--- src/rtl/drive_sequencer.sv ---
// Command-driven H-bridge maneuver sequencer: opcode-to-bridge mapping, coast dead-time, latched collision fault.
// Optional continuous-mode watchdog is built when DRIVE_SEQ_WATCHDOG_EN is defined.
module drive_sequencer #(
  parameter int CLK_HZ          = 50_000_000,
  parameter int TICK_HZ         = 1000,
  parameter int DEAD_TIME_TICKS = 20,
  parameter int WATCHDOG_TICKS  = 500
) (
  input  logic        clock,
  input  logic        resetN,
  input  logic        cmdValid,
  output logic        cmdReady,
  input  logic [2:0]  cmdOp,
  input  logic [11:0] cmdTicks,
  input  logic        collision,
  input  logic        clearFault,
  input  logic        pwmFull,
  input  logic        pwmVeer,
  output logic        hbEnA,
  output logic        hbEnB,
  output logic        hbIn1,
  output logic        hbIn2,
  output logic        hbIn3,
  output logic        hbIn4,
  output logic        busy,
  output logic        fault
);
  localparam int TICK_CYCLES = CLK_HZ / TICK_HZ;
  localparam int PW = $clog2(TICK_CYCLES);
  localparam logic [PW-1:0] PRESC_LAST = PW'(TICK_CYCLES - 1);
  localparam logic [11:0]   DEAD_LOAD  = 12'(DEAD_TIME_TICKS);

  localparam logic [1:0] S_IDLE  = 2'd0;
  localparam logic [1:0] S_RUN   = 2'd1;
  localparam logic [1:0] S_DEAD  = 2'd2;
  localparam logic [1:0] S_FAULT = 2'd3;

  localparam logic [1:0] DIR_NONE = 2'b00;
  localparam logic [1:0] DIR_FWD  = 2'b01;
  localparam logic [1:0] DIR_REV  = 2'b10;

  localparam logic [2:0] OP_VEER_L = 3'd3;
  localparam logic [2:0] OP_VEER_R = 3'd4;

  if (TICK_CYCLES < 2 || DEAD_TIME_TICKS < 1 || WATCHDOG_TICKS < 1) begin : g_param_check
    $error("drive_sequencer: invalid timing parameters");
  end

  // Returns {side A direction, side B direction}; STOP and the reserved opcode map to NONE.
  function automatic logic [3:0] op_dirs(input logic [2:0] op);
    case (op)
      3'd1:    op_dirs = {DIR_FWD, DIR_FWD};
      3'd2:    op_dirs = {DIR_REV, DIR_REV};
      3'd3:    op_dirs = {DIR_FWD, DIR_FWD};
      3'd4:    op_dirs = {DIR_FWD, DIR_FWD};
      3'd5:    op_dirs = {DIR_REV, DIR_FWD};
      3'd6:    op_dirs = {DIR_FWD, DIR_REV};
      default: op_dirs = {DIR_NONE, DIR_NONE};
    endcase
  endfunction

  logic [1:0]    r_state, w_state_nxt;
  logic [2:0]    r_op, r_pend_op, w_run_op;
  logic [11:0]   r_ticks, r_pend_ticks, w_run_ticks;
  logic          r_cont, r_pend_valid, w_set_pend;
  logic [1:0]    r_last_a, r_last_b;
  logic [PW-1:0] r_presc;
  logic          r_en_a, r_en_b;
  logic [1:0]    w_new_a, w_new_b, w_cur_a, w_cur_b, w_run_a, w_run_b;
  logic          w_accept, w_tick_end, w_cnt_done, w_go_run, w_go_dead;
  logic          w_new_stop, w_reverse, w_driving;

`ifdef DRIVE_SEQ_WATCHDOG_EN
  localparam int WW = $clog2(WATCHDOG_TICKS + 1);
  localparam logic [WW-1:0] WD_LOAD = WW'(WATCHDOG_TICKS);
  logic [WW-1:0] r_wd;
`endif

  assign {w_new_a, w_new_b} = op_dirs(cmdOp);
  assign {w_cur_a, w_cur_b} = op_dirs(r_op);
  assign {w_run_a, w_run_b} = op_dirs(w_run_op);

  assign cmdReady   = (r_state == S_IDLE) || (r_state == S_RUN && r_cont);
  assign w_accept   = cmdValid && cmdReady;
  assign w_new_stop = (w_new_a == DIR_NONE);
  // FWD and REV are one-hot, so OR-ing new and last direction gives 2'b11 only on a reversal.
  assign w_reverse  = ((w_new_a | r_last_a) == 2'b11) || ((w_new_b | r_last_b) == 2'b11);
  assign w_tick_end = (r_presc == PRESC_LAST);
  assign w_cnt_done = w_tick_end && (r_ticks == 12'd1);

  always_comb begin
    // NOTE: every signal driven here gets a default first, so no latch is inferred.
    w_state_nxt = r_state;
    w_go_run    = 1'b0;
    w_go_dead   = 1'b0;
    w_set_pend  = 1'b0;
    w_run_op    = cmdOp;
    w_run_ticks = cmdTicks;
    if (collision && r_state != S_FAULT) begin
      w_state_nxt = S_FAULT;
    end else begin
      case (r_state)
        S_IDLE: w_go_run = w_accept && !w_new_stop;
        S_RUN: begin
          if (w_accept) begin
            w_go_dead  = w_new_stop || w_reverse;
            w_set_pend = !w_new_stop && w_reverse;
            w_go_run   = !w_new_stop && !w_reverse;
          end else if (r_cont) begin
`ifdef DRIVE_SEQ_WATCHDOG_EN
            w_go_dead = w_tick_end && (r_wd == WW'(1));
`endif
          end else begin
            w_go_dead = w_cnt_done;
          end
        end
        S_DEAD: begin
          if (w_cnt_done) begin
            if (r_pend_valid) begin
              w_go_run    = 1'b1;
              w_run_op    = r_pend_op;
              w_run_ticks = r_pend_ticks;
            end else begin
              w_state_nxt = S_IDLE;
            end
          end
        end
        default: w_go_dead = clearFault && !collision;
      endcase
      if (w_go_run)  w_state_nxt = S_RUN;
      if (w_go_dead) w_state_nxt = S_DEAD;
    end
  end

  always_ff @(posedge clock) begin
    if (!resetN) begin
      r_state      <= S_IDLE;
      r_op         <= '0;
      r_cont       <= 1'b0;
      r_ticks      <= '0;
      r_presc      <= '0;
      r_pend_valid <= 1'b0;
      r_pend_op    <= '0;
      r_pend_ticks <= '0;
      r_last_a     <= DIR_NONE;
      r_last_b     <= DIR_NONE;
      r_en_a       <= 1'b0;
      r_en_b       <= 1'b0;
`ifdef DRIVE_SEQ_WATCHDOG_EN
      r_wd         <= '0;
`endif
    end else begin
      r_state <= w_state_nxt;
      // NOTE: non-blocking assignments; a later assignment to the same register in this block wins.
      if (r_state == S_RUN || r_state == S_DEAD) begin
        r_presc <= w_tick_end ? '0 : r_presc + 1'b1;
        if (w_tick_end && r_ticks != 12'd0) r_ticks <= r_ticks - 1'b1;
`ifdef DRIVE_SEQ_WATCHDOG_EN
        if (w_tick_end && r_wd != '0) r_wd <= r_wd - 1'b1;
`endif
      end else begin
        r_presc <= '0;
      end
      if (r_state == S_DEAD && w_cnt_done) begin
        r_last_a <= DIR_NONE;
        r_last_b <= DIR_NONE;
      end
      if (w_go_dead) begin
        r_presc      <= '0;
        r_ticks      <= DEAD_LOAD;
        r_pend_valid <= w_set_pend;
        r_pend_op    <= cmdOp;
        r_pend_ticks <= cmdTicks;
      end
      if (w_go_run) begin
        r_presc      <= '0;
        r_op         <= w_run_op;
        r_ticks      <= w_run_ticks;
        r_cont       <= (w_run_ticks == 12'd0);
        r_last_a     <= w_run_a;
        r_last_b     <= w_run_b;
        r_pend_valid <= 1'b0;
`ifdef DRIVE_SEQ_WATCHDOG_EN
        r_wd         <= WD_LOAD;
`endif
      end
      if (w_state_nxt == S_FAULT) r_pend_valid <= 1'b0;
      // Enables follow the side that was driving and drop the moment RUN is left.
      r_en_a <= w_driving && (w_state_nxt == S_RUN) && (w_cur_a != DIR_NONE) &&
                ((r_op == OP_VEER_L) ? pwmVeer : pwmFull);
      r_en_b <= w_driving && (w_state_nxt == S_RUN) && (w_cur_b != DIR_NONE) &&
                ((r_op == OP_VEER_R) ? pwmVeer : pwmFull);
    end
  end

  assign w_driving = (r_state == S_RUN);
  assign {hbIn1, hbIn2} = w_driving ? w_cur_a : 2'b00;
  assign {hbIn3, hbIn4} = w_driving ? {w_cur_b[0], w_cur_b[1]} : 2'b00;
  assign hbEnA = r_en_a;
  assign hbEnB = r_en_b;
  assign busy  = (r_state != S_IDLE);
  assign fault = (r_state == S_FAULT);

endmodule

--- config.mk ---
export PLATFORM = asap7
export DESIGN_NAME = drive_sequencer
export DESIGN_NICKNAME = d
export VERILOG_FILES = /design/src/rtl/drive_sequencer.sv
export SDC_FILE = /design/constraint.sdc
export NUM_CORES = 1
export LEC_CHECK = 0
export BUFFER_PORTS_ARGS = -buffer_cell BUFx2_ASAP7_75t_R
export CAP_MARGIN = 20
export CELL_PAD_IN_SITES_DETAIL_PLACEMENT = 1
export CELL_PAD_IN_SITES_GLOBAL_PLACEMENT = 2
export CORE_ASPECT_RATIO = 1.4
export CORE_MARGIN = 1
export CORE_UTILIZATION = 40
export CORNER = TC
export DETAILED_ROUTE_END_ITERATION = 7
export PLACE_DENSITY_LB_ADDON = 0.1
export SLEW_MARGIN = 20
export SYNTH_ARGS = -nofsm -noshare
export SYNTH_HDL_FRONTEND = slang
export SYNTH_SLANG_ARGS = --single-unit
--- constraint.sdc ---
# times in ps, capacitances in fF
create_clock -name clock -period 520 [get_ports clock]
set_clock_uncertainty 10 [all_clocks]
set_input_delay 130 -clock clock [delete_from_list [all_inputs] [get_ports clock]]
set_output_delay 130 -clock clock [all_outputs]
set_load 2 [all_outputs]
---- Word-level counts from Yosys, hierarchy flattened ----
Cells that the tools add are included.
W data, S select, Z words.
storage, ports and cells
  flip-flop bits (word level) ............. 56
  latch bits .............................. 0
  bits in writable memories ............... 0
  ROM bits ................................ 0
  input bits .............................. 22
  memories kept ........................... 0
operators by class
  $add $sub $neg .......................... 2
  multipliers ............................. 0
  divide/modulo/power cells ............... 0
  magnitude comparators ................... 0
  equal/unequal tests ..................... 28
  shift operators ......................... 0
  multiplexer cells ....................... 42
  bitwise logic cells ..................... 4
  reductions and logical operators ........ 39
operators with widths
  kind                     count
  $mux W12                 8
  $pmux W4 S4              3
  $eq A3 B3 Y1 const B     9
  $mux W2                  11
  $eq A3 B2 Y1 const B     6
  $add A16 B1 Y16 const B  1
  $eq A16 B16 Y1 const B   1
  $logic_and A1 B1 Y1      15
  $mux W1                  14
  $eq A12 B1 Y1 const B    1
  $logic_not A12 Y1        1
  $mux W3                  4
  $reduce_bool A12 Y1      1
  $reduce_or A3 Y1         4
  $sub A12 B1 Y12 const B  1
  $eq A2 B2 Y1 const B     5
  $eq A3 B1 Y1 const B     3
  $reduce_bool A2 Y1       4
  $reduce_bool A3 Y1       2
  $reduce_or A5 Y1         1
  $eq A2 B1 Y1 const B     2
  $logic_not A2 Y1         2
  $logic_or A1 B1 Y1       4
  $or A2 B2 Y2             2
  7 further kinds          10

---- Logic depth before layout (Yosys ltp) ----
Gate-level depths: netlist (run 1).
  depth after elaboration ................. 18
  mapped depth ............................ 10
  gate-level depth less buffers ........... 7

---- Worst setup path before layout (run 1) ----
No wires, ideal clock.
  path type ............................... input to register
  start ................................... input port cmdOp[0]
  end ..................................... register r_presc[4]
  arrival time ............................ 403.7 ps
  path slack .............................. 85.9 ps
  stages .................................. 9
  cells stage by stage .................... BUFx2 -> AND3x1 -> AOI21x1 -> NAND3x1 -> OA31x2 -> AND3x1 -> AND3x1 -> BUFx2 -> AND3x1
between the ends
  word-level cells in the longest chain between the ends .. 13
  elaborated cells between the ends (all ways) .. 28
  those cells by class .................... 8 x eq/ne; 9 x mux; 2 x bitwise; 9 x reduce/logical
ends and longest elaborated chain
  element                                     RTL line  source
  start: declaration                          13        input logic [2:0] cmdOp,
  $eq A3 B3 Y1, or another cell as far along  51        case (op)
  $reduce_or A3 Y1 (no source line)           -
  $pmux W4 S4 (*)                             51
  $or A2 B2 Y2                                87        assign w_reverse = ((w_new_a | r_last_a) == 2'b11) || ((w_new_b | r_last_b) == 2'b11);
  $eq A2 B2 Y1                                87
  $logic_or A1 B1 Y1                          87
  $logic_not A1 Y1                            108       w_go_run = !w_new_stop && !w_reverse;
  $logic_and A1 B1 Y1                         108
  $mux W1                                     105       if (w_accept) begin
  $pmux W1 S3                                 102       case (r_state)
  $mux W1 (2 in series)                       99        if (collision && r_state != S_FAULT) begin
  $reduce_or A5 Y1 (no source line) (*)       -
  end signal: assignment                      156       r_presc <= w_tick_end ? '0 : r_presc + 1'b1;
  end: declaration                            67        logic [PW-1:0] r_presc;
Mark *: on every way between the ends. The rest lies on a longest branch, timed or not. The select of a mux whose other input is x is not followed.
A chain may end at the register's enable or synchronous reset.

---- Worst setup path after layout (run 1) ----
  start ................................... register r_ticks[9]
  end ..................................... register r_cont
between the ends
  word-level cells in the longest chain between the ends .. 6
  elaborated cells between the ends (all ways) .. 10
  those cells by class .................... 1 x eq/ne; 7 x mux; 2 x reduce/logical
ends and longest elaborated chain
  element                                       RTL line  source
  start: declaration                            64        logic [11:0] r_ticks, r_pend_ticks, w_run_ticks;
  start signal: assignment                      157       if (w_tick_end && r_ticks != 12'd0) r_ticks <= r_ticks - 1'b1;
  start signal: assignment                      178       r_ticks <= w_run_ticks;
  $eq A12 B1 Y1 (*)                             89        assign w_cnt_done = w_tick_end && (r_ticks == 12'd1);
  $logic_and A1 B1 Y1 (*)                       89
  $mux W12 or $mux W1 (tied branches)           118       if (w_cnt_done) begin
  $mux W12 or $pmux W1 S3 (tied branches)       102
  $mux W12 or $mux W1 (tied branches)           99
  $logic_not A12 Y1 or $mux W1 (tied branches)  179, 99
  end signal: assignment                        179       r_cont <= (w_run_ticks == 12'd0);
  end: declaration                              65        logic r_cont, r_pend_valid, w_set_pend;
Marks and branches as above.

==> reports/metrics.yaml, run 1 <==
status:
  status: "finished, final reports clean"
detailed_routing:
  wire_per_inst_um: 2.12
  m3WireLength_um: 566
  wl_m4_um: 37
  via_per_inst: 7.01
  route.vias.total: 3598
  drt_iter0_drc: 50
  drt-m2-wl_um: 457
  drt_wl_total_mm: 1.09
  ant_nets: 0
  drc_errors: 0
  dr.pass1.iters: 4
power:
  vdd_drop_max_v: 0.00138
  p_leak_nw: 48.4
  p_per_area_mw_per_mm2: 5040
sta:
  setup_viol: 0
  fin_crit_ps: 430
  slew_viol_final: 0
  setup_tns_ps: 0
  fin_ws_ps: 90.3
  finalCritPeriodShare: 0.826
  maxSlewHeadroom: 0.585
  fmax_mhz: 2330
  finalHoldViolCount: 0
  rsz0062_at_grt: "no"
  worst_pin_slew_ps: 133
synth:
  synth_seq_cells: 56
  ys_seq_area_frac: 0.323
  synth.distinct_cells: 33
  yosysWarnings: 1
  syn-num-nets: 420
  syn_inst: 398
  synthesis.area_um2: 50.6
  syn_avg_cell_area_um2: 0.127
floorplanning:
  rows: 48
  dieHeight_um: 15.3
  die_w_um: 11.5
  dieArea_um2: 176
  initial_core_util: 0.413
  core_area_um2: 122
  io_pins: 31
critical_path:
  crit_top_cell: "AND4x1"
  worstPathCellList: "AND4x1 -> AND4x1 -> AND5x1 -> NAND2x2 -> NAND2x1 -> AND4x1 -> OA21x2"
  critPathCaptureType: "flop"
  startpoint_type: "flop"
  critPathSlowestCell: "DFFHQNx1"
  critPathMaxFanout: 19
  cp.arrival_ps: 467
  crit_type: "flop to flop"
  critPathRequiredTime_ps: 558
  cpPeakStageDelay_ps: 77
placed_design:
  io_buffers: 30
  place.gp.congestion: 0.554
  place_hpwl_um: 813
  dp_worst_setup_slack_ps: 58.5
  place_inst: 505
job:
  cap_violations: 0
clock_tree:
  cts_sinks: 56
  cts_hold_buf: 0
  clk_pin_slew_worst_paths_ps: 30
  cts_buffer_depth: 2
  cts_tree: "done"
  root_buffer: "BUFx4"
  cts_buffers: 5
  htree_levels: 2
  cts_post_setup_buffers_inserted: 0
  cts_resized: 0
  clock_latency_ps: 59
grt:
  grt_max_degree: 49
  grt_pass1_wl_mm: 1.72
  grt_overflow: 0
  m4_usage: 0.0115
  use_m3: 0.162
  grt_util_all_layers: 0.0757
  grt.m2_usage: 0.171
  first_global_vias: 3486
  top_usage_layer: "M2"
layout:
  insertedDiodeCount: 0
  stdcell_count: 513
  nets: 438
  fillers: 824
  drive_above_1_share: 0.343
  fin_util: 0.449
  area_growth_pct: 8.70
min_path:
  hold_class: "flop to flop"
-- Yosys cell counts --
master    instances  area share
NOR2x1           11       0.019
OR4x1             5       0.010
OR3x1            12       0.021
AND5x1            4      0.0092
OAI22x1           3      0.0086
OA221x2           7       0.032
AO21x1           13       0.022
NAND3x1           7       0.022
AOI21x1           2      0.0046
XNOR2x2           8       0.025
DFFHQNx1         56        0.32
AO33x2            1      0.0029
AOI211x1          1      0.0035
NAND2x2           1      0.0029
BUFx3             4      0.0069
AND3x1           42       0.073
OAI21x1           6       0.014
AND2x2           15       0.026
OA211x2          35       0.081
BUFx6f            1      0.0029
AO31x2            1      0.0046
OA21x2           15       0.030
OR2x2             8       0.014
AOI22x1           2      0.0058
BUFx2            17       0.024
NOR3x1            2      0.0063
OR5x1             5       0.012
AO32x1            4      0.0092
XOR2x2            8       0.025
NAND2x1          50       0.086
AND4x1           15       0.030
INVx1            34       0.029
OA31x2            3       0.013
-- routing by layer --
layer / share of wire / vias to the layer above
M7: 0 / -
M6: 0 / 0
M5: 0.025 / 0
M4: 0.034 / 27
M3: 0.52 / 102
M2: 0.42 / 2003
M1: - / 1466
-- state kept, by name, indices dropped and copies added (netlist names) --
name          count
r_last_a          2
hbEnA             1
r_presc          16
r_pend_op         3
r_state           2
r_pend_valid      1
r_cont            1
r_ticks          12
r_op              3
hbEnB             1
r_last_b          2
r_pend_ticks     12
-- kinds of logic (layout without fill, tap and decap cells) --
| kind of cell | Yosys count | in the layout | synth area share |
|---|---|---|---|
| AOI/OAI and AO/OA | 93 | 93 | 0.232 |
| xor gates and xnor gates | 16 | 16 | 0.0507 |
| buffers and inverters | 56 | 75 | 0.0637 |
| DFF | 56 | 56 | 0.323 |
| and+or+nand+nor | 177 | 177 | 0.331 |
-- cell type report --
| class | count | area [µm²] | area share |
|---|---|---|---|
| sequential | 56 | 16.3 | 0.297 |
| clock buffer | 8 | 0.773 | 0.0141 |
| tap | 96 | 2.80 | 0.0509 |
| inverter | 34 | 1.49 | 0.0270 |
| timing repair buffer | 33 | 2.57 | 0.0467 |
| multi-input combinational | 286 | 31.0 | 0.564 |
-- where the power goes --
part / internal [W] / switching, W / total (W)
Combinational: 0.0000367 / 0.0000339 / 0.0000707
Clock: 0.0000249 / 0.0000389 / 0.0000638
Sequential: 0.000135 / 0.00000794 / 0.000143
Total: 0.000196 / 0.0000808 / 0.000277
-- critical path, delay by kind of cell, from the launching register on --
kind / cells / cell delay (ps)
AOI/OAI and AO/OA: 1 / 22
DFF: 1 / 77
and+or+nand+nor: 6 / 304
-- layout by cell type, fill, tap and decap left out, drive strengths merged --
| master | count |
|---|---|
| OR5 | 5 |
| OA21 | 15 |
| AND3 | 42 |
| OA31 | 3 |
| AND4 | 15 |
| AO33 | 1 |
| AO21 | 13 |
| AND5 | 4 |
| AOI211 | 1 |
| BUF | 41 |
| AO31 | 1 |
| AOI21 | 2 |
| AND2 | 15 |
| AOI22 | 2 |
| NOR2 | 11 |
| AO32 | 4 |
| INV | 34 |
| NOR3 | 2 |
| DFFHQN | 56 |
| OA221 | 7 |
| OR4 | 5 |
| OAI22 | 3 |
| NAND2 | 51 |
| NAND3 | 7 |
| OR3 | 12 |
| XNOR2 | 8 |
| OAI21 | 6 |
| OR2 | 8 |
| XOR2 | 8 |
| OA211 | 35 |
-- worst paths after layout --
path / slack, ps / depth (start not counted) / startpoint / end
max: 90 / 7 / r_ticks[9] / r_cont
min: 58 / 1 / r_op[1] / r_op[1]
max reg2reg: 90 / 7 / r_ticks[9] / r_cont
min reg2reg: 58 / 1 / r_op[1] / r_op[1]
-- per-stage QoR --
stage               cell area [µm²]  hold WS (ps)  total power, W
finish                         55.0          58.2        0.000277
global route                   55.0          60.4        0.000286
CTS                            55.0          57.9        0.000280
detailed placement             54.2          58.0        0.000219
global placement               54.2          57.2        0.000219
floorplan                      50.6          52.7        0.000210
Note: power is estimated with default switching activity, not from simulation.
==> run 2: changes to the inputs <==
- ABC_AREA: default -> 1
- CORE_UTILIZATION: 40 -> 36
- clock period: 520 -> 385 ps (I/O delays scaled with it)
==> run 2 against run 1 <==
  * Via count grew 19%
  * Non-clock buffer count is 61 higher
  * Highest routed layer unchanged
  * Clock power grew 88%
  * Synthesized cell count grew 25%
  * Sequential power grew 31%
  * Hold slack got worse by 17 ps
  * First-iteration DRC count shrank 32%
  * Critical endpoint is now hbIn3
  * Wire length up 26%
  * Critical path type is now flop to output port
  * Die area grew 26%
  * Worst setup slack worse by 77 ps
  * Synthesized area grew 18%
==> reports/metrics.yaml, run 2 <==
status:
  status: "finished, final reports clean"
grt:
  grt_pass1_wl_mm: 2.18  # +26%
  grt_overflow: 0  # unchanged
  grt_max_degree: 22  # -55%
  first_global_vias: 4367  # +25%
  grt_util_all_layers: 0.0770  # +0.00127
power:
  netSwitchingFraction: 0.338  # +0.0465
  fin_total_pwr_w: 0.000448  # +61%
  power_switching_w: 0.000151  # +87%
  clkPwrFrac: 0.268  # +0.038
  vdd_drop_max_v: 0.00199  # +45%
  p_comb_frac: 0.311  # +0.056
  p_leak_nw: 62.6  # +29%
  seqPwrFrac: 0.420  # -0.095
  p_int_w: 0.000296  # +51%
  p_per_area_mw_per_mm2: 6250  # +24%
detailed_routing:
  wire_per_inst_um: 1.96  # -7.7%
  route.vias.total: 4282  # +19%
  ant_nets: 0  # unchanged
  drc_errors: 0  # unchanged
  wl_m4_um: 38  # +2.7%
  drt_iter0_drc: 34  # -32%
  via_per_inst: 6.13  # -13%
  drt-m2-wl_um: 529  # +16%
  drt_wl_total_mm: 1.37  # +26%
  m3WireLength_um: 766  # +35%
  dr.pass1.iters: 4  # unchanged
critical_path:
  worstSetupStartpoint: "r_op[0]"
  reg2reg_slack_ps: 14  # -76 ps
  reg2reg_depth: 12  # +5
  startpoint_type: "flop"
  critPathRequiredTime_ps: 279  # -279 ps
  r2r_end: "r_last_a[1]"
  cp.arrival_ps: 266  # -202 ps
  r2r-start: "r_presc[0]"
  critPathMaxFanout: 6  # -13
  crit_end: "hbIn3"
  critPathCaptureType: "output port"
  crit_type: "flop to output port"
floorplanning:
  dieHeight_um: 17.2  # +12%
  initial_core_util: 0.365  # -0.0485
  core_area_um2: 163  # +33%
  die_w_um: 12.9  # +12%
  dieArea_um2: 222  # +26%
  rows: 56  # +17%
  io_pins: 31  # unchanged
clock_tree:
  cts_buffers: 5  # unchanged
  cts_hold_buf: 0  # unchanged
  cts_buffer_depth: 2  # unchanged
  clock_latency_ps: 64  # +5 ps
  htree_levels: 2  # unchanged
  clk_pin_slew_worst_paths_ps: 38  # +8 ps
  root_buffer: "BUFx4"
  cts_tree: "done"
  cts_sinks: 56  # unchanged
layout:
  largest-register: "r_presc"
  nets: 607  # +39%
  fin_util: 0.438  # -0.0107
  largest_reg_flops: 16  # unchanged
  insertedDiodeCount: 0  # unchanged
  drive_above_1_share: 0.290  # -0.0528
  final_cell_mix: "NAND2x1 (69), NOR2x1 (66), INVx1 (59)"
  final_common_cell: "NAND2x1"
  area_growth_pct: 20.3
  top_regs: "r_presc: 16 flops, r_pend_ticks: 12 flops, r_ticks: 12 flops"
synth:
  synthesis.area_um2: 59.5  # +18%
  ys_async_sr_fraction: 0  # unchanged
  synth.distinct_cells: 31  # -6.1%
  synth_most_common_cell: "NAND2x1"
  yosysWarnings: 1  # unchanged
  syn-num-nets: 521  # +24%
  ys_seq_area_frac: 0.274  # -0.0485
  ys_top_cells_by_count: "NAND2x1 (72), NOR2x1 (66), INVx1 (60)"
  syn_avg_cell_area_um2: 0.119  # -6.2%
  synth_top_area_share: 0.274  # -0.0485
  syn_inst: 499  # +25%
  synth.largest_area_cell: "DFFHQNx1"
  synth_seq_cells: 56  # unchanged
  synthTopCellsByArea: "DFFHQNx1 (27%), NAND2x1 (11%), NOR2x1 (9.7%)"
  synth_ff_type: "DFFHQNx1"
min_path:
  hold_class: "input port to flop"
placed_design:
  dp_worst_setup_slack_ps: -20.6  # -79.1 ps
  io_buffers: 30  # unchanged
  place.gp.congestion: 0.544  # -1.9%
  place_hpwl_mm: 1.12  # +38%
sta:
  fin_crit_ps: 372
  fin_ws_ps: 13.2  # -77.1 ps
  setup_viol: 0  # unchanged
  finalCritPeriodShare: 0.966
  slew_viol_final: 0  # unchanged
  maxSlewHeadroom: 0.630  # +0.0454
  holdWs_ps: 41.4  # -16.8 ps
  fmax_mhz: 2690
  finalHoldViolCount: 0  # unchanged
  worst_pin_slew_ps: 118  # -14.5 ps
job:
  cap_violations: 0  # unchanged
-- run 2: what timing repair did --
action                     CTS  global route
pin swaps                    3             5
setup buffers                5            13
resized for setup            4             1
setup endpoints to repair   16            26
-- run 2: cell type report --
type	instances	area [µm²]
Clock inverter	2	0.437
Tap cell	112	3.27
Inverter	65	2.96
Fill cell	1119	91.7
Multi-Input combinational cell	363	39.5
Sequential cell	56	16.3
Clock buffer	6	0.948
Timing Repair Buffer	94	8.14
-- run 2: worst min path at each step --
stage	from	end	slack (ps)	depth (start not counted)
after CTS	cmdTicks[11]	r_pend_ticks[11]	41	2
after floorplan	r_last_a[0]	r_last_a[0]	55	2
after global placement	r_presc[3]	r_presc[3]	57	2
after detailed placement	r_presc[3]	r_presc[3]	57	2
after global routing	cmdTicks[6]	r_pend_ticks[6]	39	2
final	cmdTicks[6]	r_pend_ticks[6]	41	2
-- run 2: kinds of logic (layout without fill, tap and decap cells) --
kind of cell    count (synthesis)  count (layout)  share of synthesized area
xor+xnor                       11              11                     0.0296
flops                          56              56                      0.274
buf+inv                        80             167                     0.0718
compound gates                116             116                      0.220
simple gates                  236             236                      0.404
-- run 2: critical path, cell delays in order (launching register included) --
cell and delay (ps):
DFFHQNx1 79, INVx1 26, NAND2x1 31, OA21x2 30, NOR2x1 11, BUFx2 26
-- run 2: routing by layer --
layer,track usage,vias to the layer above,part of all wire
M5,0.0177,0,0.023
M2,0.160,2385,0.39
M7,0,-,0
M4,0.0106,21,0.028
M3,0.179,84,0.56
M6,0,0,0
M1,-,1792,-
-- run 2: power groups by stage --
stage / sequential (W) / clock [W] / combinational (W)
2_1_floorplan: 0.000197 / 0 / 0.000107
3_3_place_gp: 0.000197 / 0 / 0.000134
3_5_place_dp: 0.000198 / 0 / 0.000135
4_1_cts: 0.000189 / 0.000123 / 0.000138
5_1_grt: 0.000189 / 0.000126 / 0.000147
6_report: 0.000188 / 0.000120 / 0.000139
-- run 2: stage by stage --
stage                     std cells  setup TNS, ps  cell area, µm²
after floorplan                 499           -178            60.1
after global placement          672           -399            68.2
after detailed placement        672           -632            68.2
after CTS                       685         -0.164            70.4
after global routing            698          -3.68            71.6
final                           698              0            71.6
